`config.mk`:
```
export PLATFORM = asap7
export DESIGN_NAME = ddc_ctrl
export DESIGN_NICKNAME = d
export VERILOG_FILES = /design/src/rtl/ddc_ctrl_pkg.sv /design/src/rtl/ddc_nco_acc.sv /design/src/rtl/ddc_ctrl.sv
export SDC_FILE = /design/constraint.sdc
export NUM_CORES = 1
export LEC_CHECK = 0
export BUFFER_PORTS_ARGS = -buffer_cell BUFx2_ASAP7_75t_R
export CORE_MARGIN = 2.5
export CORE_UTILIZATION = 55
export CORNER = TC
export CTS_BUF_LIST = BUFx16f_ASAP7_75t_R
export DETAILED_ROUTE_END_ITERATION = 7
export PLACE_DENSITY = 0.83
export SETUP_SLACK_MARGIN = 40.0
export SLEW_MARGIN = 20
export SYNTH_ARGS = -nofsm -noshare
export SYNTH_HDL_FRONTEND = slang
export SYNTH_SLANG_ARGS = --single-unit
```
`constraint.sdc`:
```
# times in ps, capacitances in fF
create_clock -name clk -period 1238 [get_ports clk]
set_input_delay 61.9 -clock clk [delete_from_list [all_inputs] [get_ports clk]]
set_output_delay 61.9 -clock clk [all_outputs]
set_load 2 [all_outputs]
```
`src/rtl/ddc_ctrl_pkg.sv`:
```
// Shared types and default constants for the digital downconverter controller.
package ddc_ctrl_pkg;

    // Controller operating modes
    typedef enum logic [1:0] {
        ST_IDLE   = 2'd0,
        ST_SETTLE = 2'd1,
        ST_RUN    = 2'd2
    } ddc_state_t;

    localparam int DEF_PHASE_W  = 32;
    localparam int DEF_SETTLE_N = 16;
    localparam int DEF_CNT_W    = 16;

endpackage : ddc_ctrl_pkg

```
`src/rtl/ddc_nco_acc.sv`:
```
// NCO phase accumulator with a phase-offset adder on its output.
// clr has priority over adv; all arithmetic wraps modulo 2^PHASE_W.
module ddc_nco_acc #(
    parameter int PHASE_W = ddc_ctrl_pkg::DEF_PHASE_W
) (
    input  logic               clk,
    input  logic               reset_n,
    input  logic               clr,
    input  logic               adv,
    input  logic [PHASE_W-1:0] fcw,
    input  logic [PHASE_W-1:0] poff,
    output logic [PHASE_W-1:0] phase
);

    logic [PHASE_W-1:0] r_acc;

    // Accumulator: clear, advance by fcw on a sample, otherwise hold
    always_ff @(posedge clk or negedge reset_n) begin
        if (!reset_n) begin
            r_acc <= '0;
        end else if (clr) begin
            r_acc <= '0;
        end else if (adv) begin
            r_acc <= r_acc + fcw;
        end
    end

    // Mixer phase for the current sample uses the accumulator before its advance
    always_comb begin
        phase = r_acc + poff;
    end

endmodule : ddc_nco_acc

```
`src/rtl/ddc_ctrl.sv`:
```
// Downconverter controller: NCO tuning, settle blanking and retune bookkeeping.
//
// Config handshake: a config is taken on any cycle where cfg_valid && cfg_ready.
// cfg_ready depends only on the mode (high in IDLE and RUN, low in SETTLE).
// In RUN a config taken while enable is low is dropped, since stopping wins.
module ddc_ctrl
    import ddc_ctrl_pkg::*;
#(
    parameter int PHASE_W  = DEF_PHASE_W,
    parameter int SETTLE_N = DEF_SETTLE_N,
    parameter int CNT_W    = DEF_CNT_W
) (
    input  logic               clk,
    input  logic               reset_n,
    input  logic               enable,
    input  logic               smp_valid,
    input  logic               cfg_valid,
    output logic               cfg_ready,
    input  logic [PHASE_W-1:0] cfg_fcw,
    input  logic [PHASE_W-1:0] cfg_poff,
    input  logic               cfg_prst,
    output logic [PHASE_W-1:0] nco_phase,
    output logic               nco_valid,
    output logic               out_valid,
    output logic               busy,
    output logic [CNT_W-1:0]   retune_cnt
);

    localparam int SC_W = $clog2(SETTLE_N + 2);
    localparam logic [SC_W-1:0] SC_LOAD = SC_W'(SETTLE_N);
    localparam ddc_state_t ST_AFTER_TUNE = (SETTLE_N == 0) ? ST_RUN : ST_SETTLE;

    logic [1:0]         r_rst_sync;
    logic               w_rst_n;
    ddc_state_t         r_state;
    ddc_state_t         w_state_next;
    logic [SC_W-1:0]    r_cnt;
    logic [SC_W-1:0]    w_cnt_next;
    logic [PHASE_W-1:0] r_fcw;
    logic [PHASE_W-1:0] r_poff;
    logic [PHASE_W-1:0] w_phase;
    logic               w_cfg_take;
    logic               w_apply;
    logic               w_adv;
    logic               w_clr;

    // Reset synchroniser: asserts immediately, releases two edges later
    always_ff @(posedge clk or negedge reset_n) begin
        if (!reset_n) begin
            r_rst_sync <= 2'b00;
        end else begin
            r_rst_sync <= {r_rst_sync[0], 1'b1};
        end
    end

    assign w_rst_n = r_rst_sync[1];

    // Handshake, config apply and sample-advance qualifiers
    always_comb begin
        cfg_ready  = (r_state == ST_IDLE) || (r_state == ST_RUN);
        busy       = (r_state == ST_SETTLE);
        w_cfg_take = cfg_valid && cfg_ready;
        w_apply    = w_cfg_take && ((r_state == ST_IDLE) || enable);
        w_adv      = smp_valid && enable && (r_state != ST_IDLE);
        w_clr      = (w_state_next == ST_IDLE) || (w_apply && cfg_prst);
    end

    // Next-state and settle-counter logic; enable low overrides everything
    always_comb begin
        w_state_next = r_state;
        w_cnt_next   = r_cnt;
        if (!enable) begin
            w_state_next = ST_IDLE;
            w_cnt_next   = '0;
        end else begin
            case (r_state)
                ST_IDLE: begin
                    w_state_next = ST_AFTER_TUNE;
                    w_cnt_next   = SC_LOAD;
                end
                ST_SETTLE: begin
                    if (smp_valid) begin
                        if (r_cnt <= SC_W'(1)) begin
                            w_state_next = ST_RUN;
                            w_cnt_next   = '0;
                        end else begin
                            w_cnt_next = r_cnt - SC_W'(1);
                        end
                    end
                end
                ST_RUN: begin
                    if (w_cfg_take) begin
                        w_state_next = ST_AFTER_TUNE;
                        w_cnt_next   = SC_LOAD;
                    end
                end
                default: begin
                    w_state_next = ST_IDLE;
                    w_cnt_next   = '0;
                end
            endcase
        end
    end

    // Mode and settle counter registers
    always_ff @(posedge clk or negedge w_rst_n) begin
        if (!w_rst_n) begin
            r_state <= ST_IDLE;
            r_cnt   <= '0;
        end else begin
            r_state <= w_state_next;
            r_cnt   <= w_cnt_next;
        end
    end

    // Active tuning registers and retune counter
    always_ff @(posedge clk or negedge w_rst_n) begin
        if (!w_rst_n) begin
            r_fcw      <= '0;
            r_poff     <= '0;
            retune_cnt <= '0;
        end else if (w_apply) begin
            r_fcw      <= cfg_fcw;
            r_poff     <= cfg_poff;
            retune_cnt <= retune_cnt + CNT_W'(1);
        end
    end

    // Registered mixer phase, sample tag and settled flag
    always_ff @(posedge clk or negedge w_rst_n) begin
        if (!w_rst_n) begin
            nco_phase <= '0;
            nco_valid <= 1'b0;
            out_valid <= 1'b0;
        end else begin
            nco_valid <= w_adv;
            out_valid <= (w_state_next == ST_RUN);
            if (w_adv) begin
                nco_phase <= w_phase;
            end
        end
    end

    ddc_nco_acc #(
        .PHASE_W (PHASE_W)
    ) u_nco_acc (
        .clk     (clk),
        .reset_n (w_rst_n),
        .clr     (w_clr),
        .adv     (w_adv),
        .fcw     (r_fcw),
        .poff    (r_poff),
        .phase   (w_phase)
    );

endmodule : ddc_ctrl

```
Word level (Yosys, flattened, before mapping)
Index checks and enable logic that the tools add are counted.
{"block": "op_classes", "n_reduce_logical": 13, "n_eq_ne": 5, "magnitude_cmp": 1, "addsub": 4, "mux": 12}
{"operator": "$add A32 B32 Y32", "n": 2}
{"operator": "$mux W32", "n": 2}
{"operator": "$mux W5", "n": 4}
{"operator": "$add A16 B1 Y16 const B", "n": 1}
{"operator": "$pmux W5 S3", "n": 1}
{"operator": "$mux W2", "n": 4}
{"operator": "$ne A3 B3 Y1 const B", "n": 2}
{"operator": "$pmux W2 S3", "n": 1}
{"operator": "$le A5 B1 Y1 const B", "n": 1}
{"operator": "$logic_and A1 B1 Y1", "n": 5}
{"operator": "$sub A5 B1 Y5 const B", "n": 1}
{"operator": "$eq A2 B2 Y1 const B", "n": 2}
{"operator": "$logic_not A2 Y1", "n": 2}
{"operator": "$reduce_bool A2 Y1", "n": 2}
{"operator": "$logic_or A1 B1 Y1", "n": 3}
{"operator": "$eq A2 B1 Y1 const B", "n": 1}
{"operator": "$reduce_and A2 Y1", "n": 1}
{"block": "totals", "elab_cells": 45, "out_inout_bits": 52, "regBits": 155, "in_bits": 70}

Logic depth before layout (Yosys ltp)
Gate-level depths: netlist of run 1.
{"block": "logic_depth", "depth_word": 9, "ltp_mapped": 12, "depth_no_buf": 11}

By module
A second synthesis of run 1 with hierarchy kept.
{"block": "hier_totals", "hier_cells": 1405, "hier_area_um2": 180.063}
{"mod": "ddc_nco_acc", "cells_each": 867, "area_per_inst_um2": 100.879, "instances": 1}
{"mod": "ddc_ctrl", "cells_each": 538, "area_per_inst_um2": 79.184, "instances": 1}

Least setup slack after synthesis of run 1
No wires, ideal clock.
{"block": "synth_timing", "path_type": "reg-to-reg", "start": "reg u_nco_acc.r_acc[1]", "end": "reg u_nco_acc.r_acc[18]", "arrival_ps": 407.2, "stages_incl_launch_ff": 12, "required_ps": 1230.0, "path_buffers": 0, "path_slack_ps": 822.7, "period_less_slack_ps": 415.3, "path_cell_list": "DFFASRHQNx1 > INVx1 > FAx1 > MAJx2 > OA221x2 > OR4x1 > AND3x1 > OA21x2 > XOR2x2 > AND2x2 > XNOR2x2 > AND2x2"}
{"block": "synth_between", "elab_chain_cells": 3}
{"item": "start, declared", "line": "ddc_nco_acc.sv:15", "text": "logic [PHASE_W-1:0] r_acc;"}
{"item": "start signal, assigned", "line": "ddc_nco_acc.sv:24", "text": "r_acc <= r_acc + fcw;"}
{"item": "$add A32 B32 Y32", "line": "ddc_nco_acc.sv:24"}
{"item": "$mux W32", "line": "ddc_nco_acc.sv:23", "text": "end else if (adv) begin"}
{"item": "$mux W32", "line": "ddc_nco_acc.sv:21", "text": "end else if (clr) begin"}
No other way between the ends. The select of a mux whose other input is x is not followed.
A chain may end at the register's enable or synchronous reset.

Final worst setup path of run 1
{"block": "layout_timing", "start": "reg r_state[0]", "end": "reg retune_cnt[15]"}
{"block": "layout_between", "elab_chain_cells": 4, "word_cells_on_any_way": 6}
{"item": "start, declared", "line": "ddc_ctrl.sv:35", "text": "ddc_state_t r_state;"}
{"item": "start signal, assigned", "line": "ddc_ctrl.sv:111", "text": "r_state <= w_state_next;"}
{"item": "$eq A2 B2 Y1 or $logic_not A2 Y1 (tied branches)", "line": "ddc_ctrl.sv:60, ddc_ctrl.sv:63"}
{"item": "$logic_or A1 B1 Y1", "line": "ddc_ctrl.sv:60", "text": "cfg_ready = (r_state == ST_IDLE) || (r_state == ST_RUN);"}
{"item": "$logic_and A1 B1 Y1", "line": "ddc_ctrl.sv:62", "text": "w_cfg_take = cfg_valid && cfg_ready;"}
{"item": "$logic_and A1 B1 Y1 (*)", "line": "ddc_ctrl.sv:63", "text": "w_apply = w_cfg_take && ((r_state == ST_IDLE) || enable);"}
{"item": "end signal, assigned", "line": "ddc_ctrl.sv:125", "text": "retune_cnt <= retune_cnt + CNT_W'(1);"}
{"item": "end, declared", "line": "ddc_ctrl.sv:26", "text": "output logic [CNT_W-1:0] retune_cnt"}
Mark *: on every way between the ends. The rest lies on a longest branch, timed or not.

==> impl_metrics.yaml, run 1 <==
status:
  status: "finished, final reports clean"
detailed_routing:
  m2_length_um: 1220
  first_pass_iters: 4
  wl_per_cell_um: 2.09
  drc_errors: 0
  via_per_inst: 7.16
  drt_wl_total_um: 3300
  m4_length_um: 381
  wl_m3_um: 1590
  ant_nets: 0
  vias: 11300
  drtIter0Drc: 278
floorplan:
  die-area_sq_um: 504
  die_w_um: 22.5
  pin_count: 122
  rows: 63
  core_sq_um: 296
  dieHeight_um: 22.5
  initial_utilization_pct: 56.6
yosys:
  ys_types: 41
  postSynth.topFlopCell: "DFFASRHQNx1"
  synth_area_sq_um: 167
  avgSynthCellArea_sq_um: 0.138
  seq_area_frac_synth_pct: 34.9
  synthArstFlopShare_pct: 100
  netlist_instances: 1214
  ys_seq_elements: 154
  yosys_warnings: 1
global_route:
  grt_max_degree: 98
  grt_pass1_vias: 10300
  grt_pass1_wl_um: 5190
  grt_use_total_pct: 7.80
  grt_overflow: 0
setup_path:
  cp-start-kind: "register"
  crit_required_ps: 1279
  crit_type: "reg2reg"
  cp.arrival_ps: 502
  crit_fanout: 15
  crit_path_end_kind: "register"
place:
  place_hpwl_um: 2580
  gp_congestion: 0.587
  numPortBuffers: 121
power_and_ir_drop:
  leakage_uw: 0.148
  ir_drop_mv: 1.77
  design_power_total_uw: 629
  power_density_nw_per_um2: 3310
timing:
  worstMarginPinSlew_ps: 235
  clock.fmax_mhz: 2170
  tns_ps: 0
  hold_viol: 0
  layout_min_cycle_time_ps: 460
  rsz0062_at_grt: "no"
  fin_crit_sh_pct: 37.2
  slew_violations: 0
  slew_headroom_pct: 26.6
  finalSetupViolCount: 0
  finClkSkew_ps: 10.2
cts:
  cts_sinks: 154
  clock_latency_ps: 65
  cts.htree.levels: 4
  path_clk_slew_ps: 14
  ctsLongestPathBuffers: 2
  cts_tree: "built"
  cts_made_buffers: 17
  postCtsSetupRepairBufs: 0
  cts-root-buf: "BUFx16f"
final_layout:
  final_common_cell: "TIEHIx1"
  layout-area-overhead-vs-synth_pct: 13.3
  drive_gt1_share_pct: 41.2
  layout_common_cells: "155 x TIEHIx1, 154 x DFFASRHQNx1, 123 x BUFx2"
  antennaDiodeCount: 0
  nets: 1517
worst_hold_path:
  hold_path.class: "in2reg"
run:
  maxCapViolations: 0
## layout make-up
type	instances	area, sq um
Inverter	89	3.94
Fill cell	1518	106
Clock buffer	17	5.45
Timing Repair Buffer	132	10.7
Clock inverter	15	1.09
Multi-Input combinational cell	896	99.8
Sequential cell	154	58.4
Tie cell	155	6.78
Tap cell	126	3.67
## cell families after synthesis
family / count (synthesis) / synth area share, %
AO/OA/AOI/OAI: 301 / 20.1
XOR/XNOR: 135 / 12.9
adder cells (fa/ha/maj): 63 / 5.02
buffers and inverters: 163 / 5.56
flip-flops: 154 / 34.9
other: 1 / 0.0261
AND/OR/NAND/NOR: 397 / 21.5
## routing by layer
metal	up-vias	global-route usage [%]	share of wire, %
M1	4386	-	-
M6	0	0	0
M2	6283	17.2	37
M5	4	2.06	3.4
M4	89	3.15	12
M3	586	15.6	48
M7	-	0	0
## critical path: stages (launching register included)
cell         delay [ps]
DFFASRHQNx1          75
AND2x4               30
OAI21x1              47
OR3x1                55
OR3x1                43
OR3x1                43
OR3x1                44
OR3x1                44
OR3x1                40
XNOR2x1              14
## sequential cells by signal (all words and copies together) (netlist names)
signal	cells
nco_valid	1
r_poff	32
retune_cnt	16
r_rst_sync	2
r_cnt	5
u_nco_acc.r_acc	32
nco_phase	32
out_valid	1
r_fcw	32
r_state	1
## stage by stage
stage / setup slack [ps] / cells / utilization, % / hold WS, ps / area (sq um)
3_5_place_dp: 777 / 1546 / 61.5 / 48.5 / 182
5_1_grt: 763 / 1584 / 64.2 / 13.9 / 190
3_3_place_gp: 784 / 1546 / 61.5 / 47.6 / 182
2_1_floorplan: 769 / 1368 / - / 40.7 / 174
6_report: 778 / 1584 / 64.2 / 17.4 / 190
4_1_cts: 772 / 1580 / 63.7 / 13.0 / 189
## report_power, final
part	switching [uW]	leakage, uW	internal (uW)
Combinational	114	0.113	132
Clock	65.7	0.00985	97.9
Sequential	49.1	0.0259	170
## worst paths after layout
check	from	to	slack, ps	cells past startpoint
setup / recovery	r_state[0]	retune_cnt[15]	778	9
hold / removal	cfg_fcw[12]	r_fcw[12]	17	2
setup reg to reg	r_state[0]	retune_cnt[15]	778	9
hold reg to reg	r_rst_sync[0]	r_rst_sync[1]	48	1
max in group asynchronous	r_rst_sync[1]	r_poff[27]	996	2
min in group asynchronous	reset_n	r_rst_sync[1]	21	3
## repair_timing
| action | 4_1_cts | 5_1_grt |
|---|---|---|
| hold endpoints to repair | 2 | 0 |
| resized for setup | 0 | 0 |
| hold buffers | 2 | 0 |
## cell usage after synthesis, types with 3 or more instances
cell	n	area [sq um]
DFFASRHQNx1	154	58.4
AO21x1	99	8.66
INVx1	89	3.89
NAND2x1	84	7.35
OA21x2	80	8.16
BUFx2	72	5.25
NOR2x1	69	6.04
XNOR2x2	68	10.9
AND2x2	66	5.77
XOR2x2	66	10.6
MAJx2	61	8.00
OR2x2	51	4.46
OAI21x1	48	5.60
AND3x1	44	3.85
OR3x1	42	3.67
AOI21x1	20	2.33
OA211x2	15	1.75
AND4x1	13	1.33
OR4x1	12	1.22
OA22x2	7	1.02
NAND3x1	6	0.962
AO211x2	5	1.17
AOI211x1	4	0.700
NOR3x1	4	0.642
OA31x2	4	0.875
AO221x1	3	0.437
AO31x2	3	0.700
OA221x2	3	0.700
OA33x2	3	0.437
OR5x1	3	0.350
Power figures use the tool's default switching activity.
==> run 2, diff against run 1 <==
Clock period 1238 ps to 440 ps, I/O delays scaled along.
==> run 2 against run 1 <==
Sequential share of layout area shrank 2.1 points. Cell count grew 11%. Clock power grew to 2.8 times the previous value. Count of clock-buffer cells in the layout is the same. Register-to-register slack lost 750 ps. Largest power group unchanged.
==> impl_metrics.yaml, run 2 (same netlist as run 1, synthesis figures left out) <==
status:
  status: "finished, final reports clean"
timing:
  clock.fmax_mhz: 2410
  fin_hold_ws_ps: 4.03
  tns_ps: 0
  finClkSkew_ps: 11.4
  fin_crit_sh_pct: 94.3
  slew_headroom_pct: 19.2
  finalSetupViolCount: 0
  rsz0062_at_grt: "yes"
  slew_violations: 0
  hold_viol: 0
  layout_min_cycle_time_ps: 415
  worstMarginPinSlew_ps: 258
detailed_routing:
  drtIter0Drc: 251
  drc_errors: 0
  drt_wl_total_um: 3570
  m2_length_um: 1340
  ant_nets: 0
  via_per_inst: 6.96
  wl_m3_um: 1750
  wl_per_cell_um: 2.02
  m4_length_um: 385
  first_pass_iters: 4
  vias: 12300
setup_path:
  reg2reg_to: "u_nco_acc.r_acc[18]"
  crit_path_end_kind: "register"
  cp.arrival_ps: 465
  r2r_start: "u_nco_acc.r_acc[0]"
  crit_fanout: 4
  rrSetupSlack_ps: 25
  crit_start: "u_nco_acc.r_acc[0]"
  r2r_cells: 11
  cp-start-kind: "register"
  cp-endpoint: "u_nco_acc.r_acc[18]"
  crit_required_ps: 490
  crit_type: "reg2reg"
cts:
  cts-root-buf: "BUFx16f"
  path_clk_slew_ps: 11
  cts.htree.levels: 4
  cts_made_buffers: 17
  ctsLongestPathBuffers: 2
  cts_tree: "built"
  clock_latency_ps: 66
  cts_sinks: 154
floorplan:
  die-area_sq_um: 504
  core_sq_um: 296
  rows: 63
  pin_count: 122
  dieHeight_um: 22.5
  initial_utilization_pct: 56.6
  die_w_um: 22.5
final_layout:
  layout-area-overhead-vs-synth_pct: 21.6
  antennaDiodeCount: 0
  drive_gt1_share_pct: 48.2
  multi_input_area_sq_um: 99.9
  seqCellArea_sq_um: 58.4
  final_common_cell: "BUFx2"
  fillers: 1448
  nets: 1700
  layout_common_cells: "242 x BUFx2, 155 x TIEHIx1, 154 x DFFASRHQNx1"
global_route:
  grt_overflow: 0
  grt_max_degree: 117
  grt_pass1_wl_um: 5610
  grt_pass1_vias: 11300
  grt_use_total_pct: 8.36
power_and_ir_drop:
  power_density_nw_per_um2: 8880
  leakage_uw: 0.167
  ir_drop_mv: 4.63
worst_hold_path:
  hold_path.class: "in2reg"
run:
  maxCapViolations: 0
place:
  numPortBuffers: 121
  gp_congestion: 0.577
  place_hpwl_um: 2680
[run 2: changes by cell type in the layout (fill, tap and decap cells not counted), sizes merged]
cell,delta
BUF,+183
INV,-1
[run 2: critical path: stages (launching register included)]
cell	delay [ps]
DFFASRHQNx1	78
NOR2x1	26
FAx1	26
MAJx2	36
OA221x2	37
OR4x1	45
AND3x2	24
OA21x2	25
XOR2x2	31
AND2x2	20
XNOR2x2	34
AND2x2	19
[run 2: timing repair]
| item | 4_1_cts | 5_1_grt |
|---|---|---|
| setup buffers | 15 | 20 |
| pin swaps | 25 | 23 |
| resized for setup | 2 | 2 |
| setup endpoints to repair | 19 | 22 |
| hold buffers | 121 | 0 |
| endpoints found under the hold margin | 67 | 0 |
[run 2: final cells by class]
class / count / area share [%]
Timing Repair Buffer: 315 / 12.0
Clock buffer: 17 / 2.68
Clock inverter: 14 / 0.508
Inverter: 89 / 1.94
Multi-Input combinational cell: 896 / 49.1
Sequential cell: 154 / 28.7
Tie cell: 155 / 3.33
Tap cell: 126 / 1.80
[run 2: where the power goes]
group	internal [uW]	switching (uW)	leakage, uW
Combinational	396	350	0.132
Clock	275	185	0.00980
Sequential	479	122	0.0259
Total	1150	657	0.167
[run 2: worst min-delay path by stage]
stage,start,endpoint,slack (ps),depth (start not counted)
2_1_floorplan,reset_n,r_rst_sync[0],0.8,0
3_3_place_gp,reset_n,r_rst_sync[0],14,1
3_5_place_dp,reset_n,r_rst_sync[1],15,1
4_1_cts,cfg_poff[24],r_poff[24],1,3
5_1_grt,cfg_poff[24],r_poff[24],0.5,3
6_report,cfg_poff[24],r_poff[24],4,3
[run 2: per-stage QoR]
step	cells	utilization [%]	setup WS [ps]	power, uW	cell area, sq um
floorplan	1368	-	31.6	1190	174
global placement	1579	62.6	24.3	1320	185
detailed placement	1579	62.6	19.8	1330	185
CTS	1746	68.2	23.5	1810	202
global route	1766	68.8	17.6	1870	204
finish	1766	68.8	25.3	1810	204
[run 2: routing by layer]
layer / up-vias / part of all wire, % / track usage, %
M2: 6749 / 38 / 19.1
M5: 2 / 2.7 / 2.02
M6: 0 / 0 / 0
M3: 700 / 49 / 16.9
M1: 4752 / - / -
M4: 87 / 11 / 2.63
M7: - / 0 / 0
==> run 3, diff against run 2 <==
Settings changed: BUFFER_PORTS_ARGS -buffer_cell BUFx2_ASAP7_75t_R to unset, DONT_BUFFER_PORTS set to 1, PLACE_DENSITY 0.83 to 0.8, SLEW_MARGIN 20 to 30.
==> run 3 against run 2 <==
Cell count fell by 3.6%. Sequential cell count is the same. Non-clock buffer count decreased by 61. Combinational power down 2.7%. Critical path depth did not move. Via count is 1.1% lower. Sequential share of layout area up 0.55 points. Global-route usage about the same. Clock skew decreased by 3.7 ps. Hold slack lost 2.8 ps. Sequential power is essentially flat. Critical path type unchanged. Largest power group unchanged.
==> impl_metrics.yaml, run 3 (same netlist as run 1, synthesis figures left out) <==
timing:
  hold_viol: 0
  layout_min_cycle_time_ps: 421
  rsz0062_at_grt: "yes"
  slew_violations: 0
  finClkSkew_ps: 7.61
  clock.fmax_mhz: 2380
  slew_headroom_pct: 20.5
  fin_crit_sh_pct: 95.6
  worstMarginPinSlew_ps: 255
  tns_ps: 0
  finalSetupViolCount: 0
setup_path:
  rrSetupSlack_ps: 19
  crit_fanout: 4
  reg2reg_to: "nco_phase[24]"
  r2r_cells: 11
  crit_required_ps: 478
  crit_type: "reg2reg"
  cp.arrival_ps: 459
  crit_path_end_kind: "register"
  r2r_start: "u_nco_acc.r_acc[0]"
  cp-start-kind: "register"
cts:
  cts_made_buffers: 17
  cts.htree.levels: 4
  cts_sinks: 154
  cts-root-buf: "BUFx16f"
  ctsLongestPathBuffers: 2
  clock_latency_ps: 63
  path_clk_slew_ps: 12
  cts_tree: "built"
floorplan:
  dieHeight_um: 22.5
  initial_utilization_pct: 56.6
  pin_count: 122
  die-area_sq_um: 504
  die_w_um: 22.5
  rows: 63
  core_sq_um: 296
place:
  place_hpwl_um: 2610
  gp_congestion: 0.570
  numPortBuffers: 0
power_and_ir_drop:
  clockPowerShare_pct: 25.3
  combinationalPowerShare_pct: 40.9
  p_sw_uw: 645
  p_sw_share_pct: 36.3
  pwr-share-seq_pct: 33.9
  power_density_nw_per_um2: 8890
  ir_drop_mv: 4.35
  p_int_uw: 1130
  leakage_uw: 0.164
final_layout:
  layout-area-overhead-vs-synth_pct: 19.3
  antennaDiodeCount: 0
  finish.utilization_pct: 67.5
  drive_gt1_share_pct: 46.2
  final_common_cell: "BUFx2"
  layout_common_cells: "186 x BUFx2, 155 x TIEHIx1, 154 x DFFASRHQNx1"
  nets: 1639
global_route:
  grt_pass1_vias: 10900
  grt_overflow: 0
  grt_pass1_wl_um: 5570
  grt_use_total_pct: 8.40
  grt_max_degree: 117
worst_hold_path:
  min_to: "r_poff[12]"
  hold_path.class: "in2reg"
  hp-start: "cfg_poff[12]"
  worstHoldPathCells: 3
run:
  maxCapViolations: 0
status:
  status: "finished, final reports clean"
detailed_routing:
  drtIter0Drc: 259
  ant_nets: 0
  first_pass_iters: 6
  vias: 12200
  via_per_inst: 7.14
  drc_errors: 0
  wl_per_cell_um: 2.11
  drt_wl_total_um: 3590
## run 3: worst max path at each step
stage	slack (ps)	startpoint	end	cells past startpoint
detailed placement	18	u_nco_acc.r_acc[0]	nco_phase[24]	11
CTS	25	u_nco_acc.r_acc[0]	nco_phase[24]	11
global route	8	u_nco_acc.r_acc[0]	nco_phase[24]	11
global placement	22	u_nco_acc.r_acc[0]	nco_phase[24]	11
finish	19	u_nco_acc.r_acc[0]	nco_phase[24]	11
floorplan	32	r_state[0]	retune_cnt[15]	9
## run 3: cell type report
cell class / instances / area, sq um
multi-input combinational: 896 / 100
fill: 1439 / 96.0
sequential: 154 / 58.4
timing repair buffer: 254 / 20.6
tie: 155 / 6.78
clock buffer: 17 / 5.45
inverter: 89 / 3.95
tap: 126 / 3.67
clock inverter: 12 / 0.773
## run 3: critical path: stages, from the launching register on
cell and delay (ps):
DFFASRHQNx1 80, NOR2x2 23, FAx1 27, MAJx2 37, OA221x2 34, OR4x1 38
AO21x1 28, AO21x1 31, AO21x1 27, OA21x2 25, XNOR2x2 28, OA21x2 20
## run 3: stage by stage
step / hold slack [ps] / total power, uW / instances / cell area (sq um) / setup WS, ps
6_report: 1.28 / 1780 / 1703 / 200 / 19.5
5_1_grt: 1.43 / 1840 / 1703 / 200 / 8.33
4_1_cts: 0.414 / 1770 / 1684 / 197 / 24.6
3_5_place_dp: 0.897 / 1260 / 1455 / 176 / 18.4
3_3_place_gp: 0.899 / 1250 / 1455 / 176 / 22.2
2_1_floorplan: 0.837 / 1190 / 1368 / 174 / 31.6
## run 3: power by group through the flow
stage / logic, uW / clock network [uW] / registers (uW)
2_1_floorplan: 617 / 0 / 574
3_3_place_gp: 647 / 0 / 605
3_5_place_dp: 654 / 0 / 607
4_1_cts: 717 / 453 / 601
5_1_grt: 764 / 467 / 610
6_report: 726 / 449 / 602
## run 3: routing by layer
metal,wire length [um],GRT usage [%],up-vias
M1,-,-,4627
M2,1330,19.4,6713
M3,1720,16.4,716
M4,417,2.73,101
M5,124,2.41,2
M6,0,0,0
M7,0,0,-
## run 3: timing repair
| action | CTS | global route |
|---|---|---|
| hold buffers | 186 | 0 |
| resized for setup | 5 | 5 |
| pin swaps | 20 | 32 |
| setup endpoints to repair | 16 | 26 |
| hold endpoints to repair | 74 | 0 |
| setup buffers | 14 | 17 |
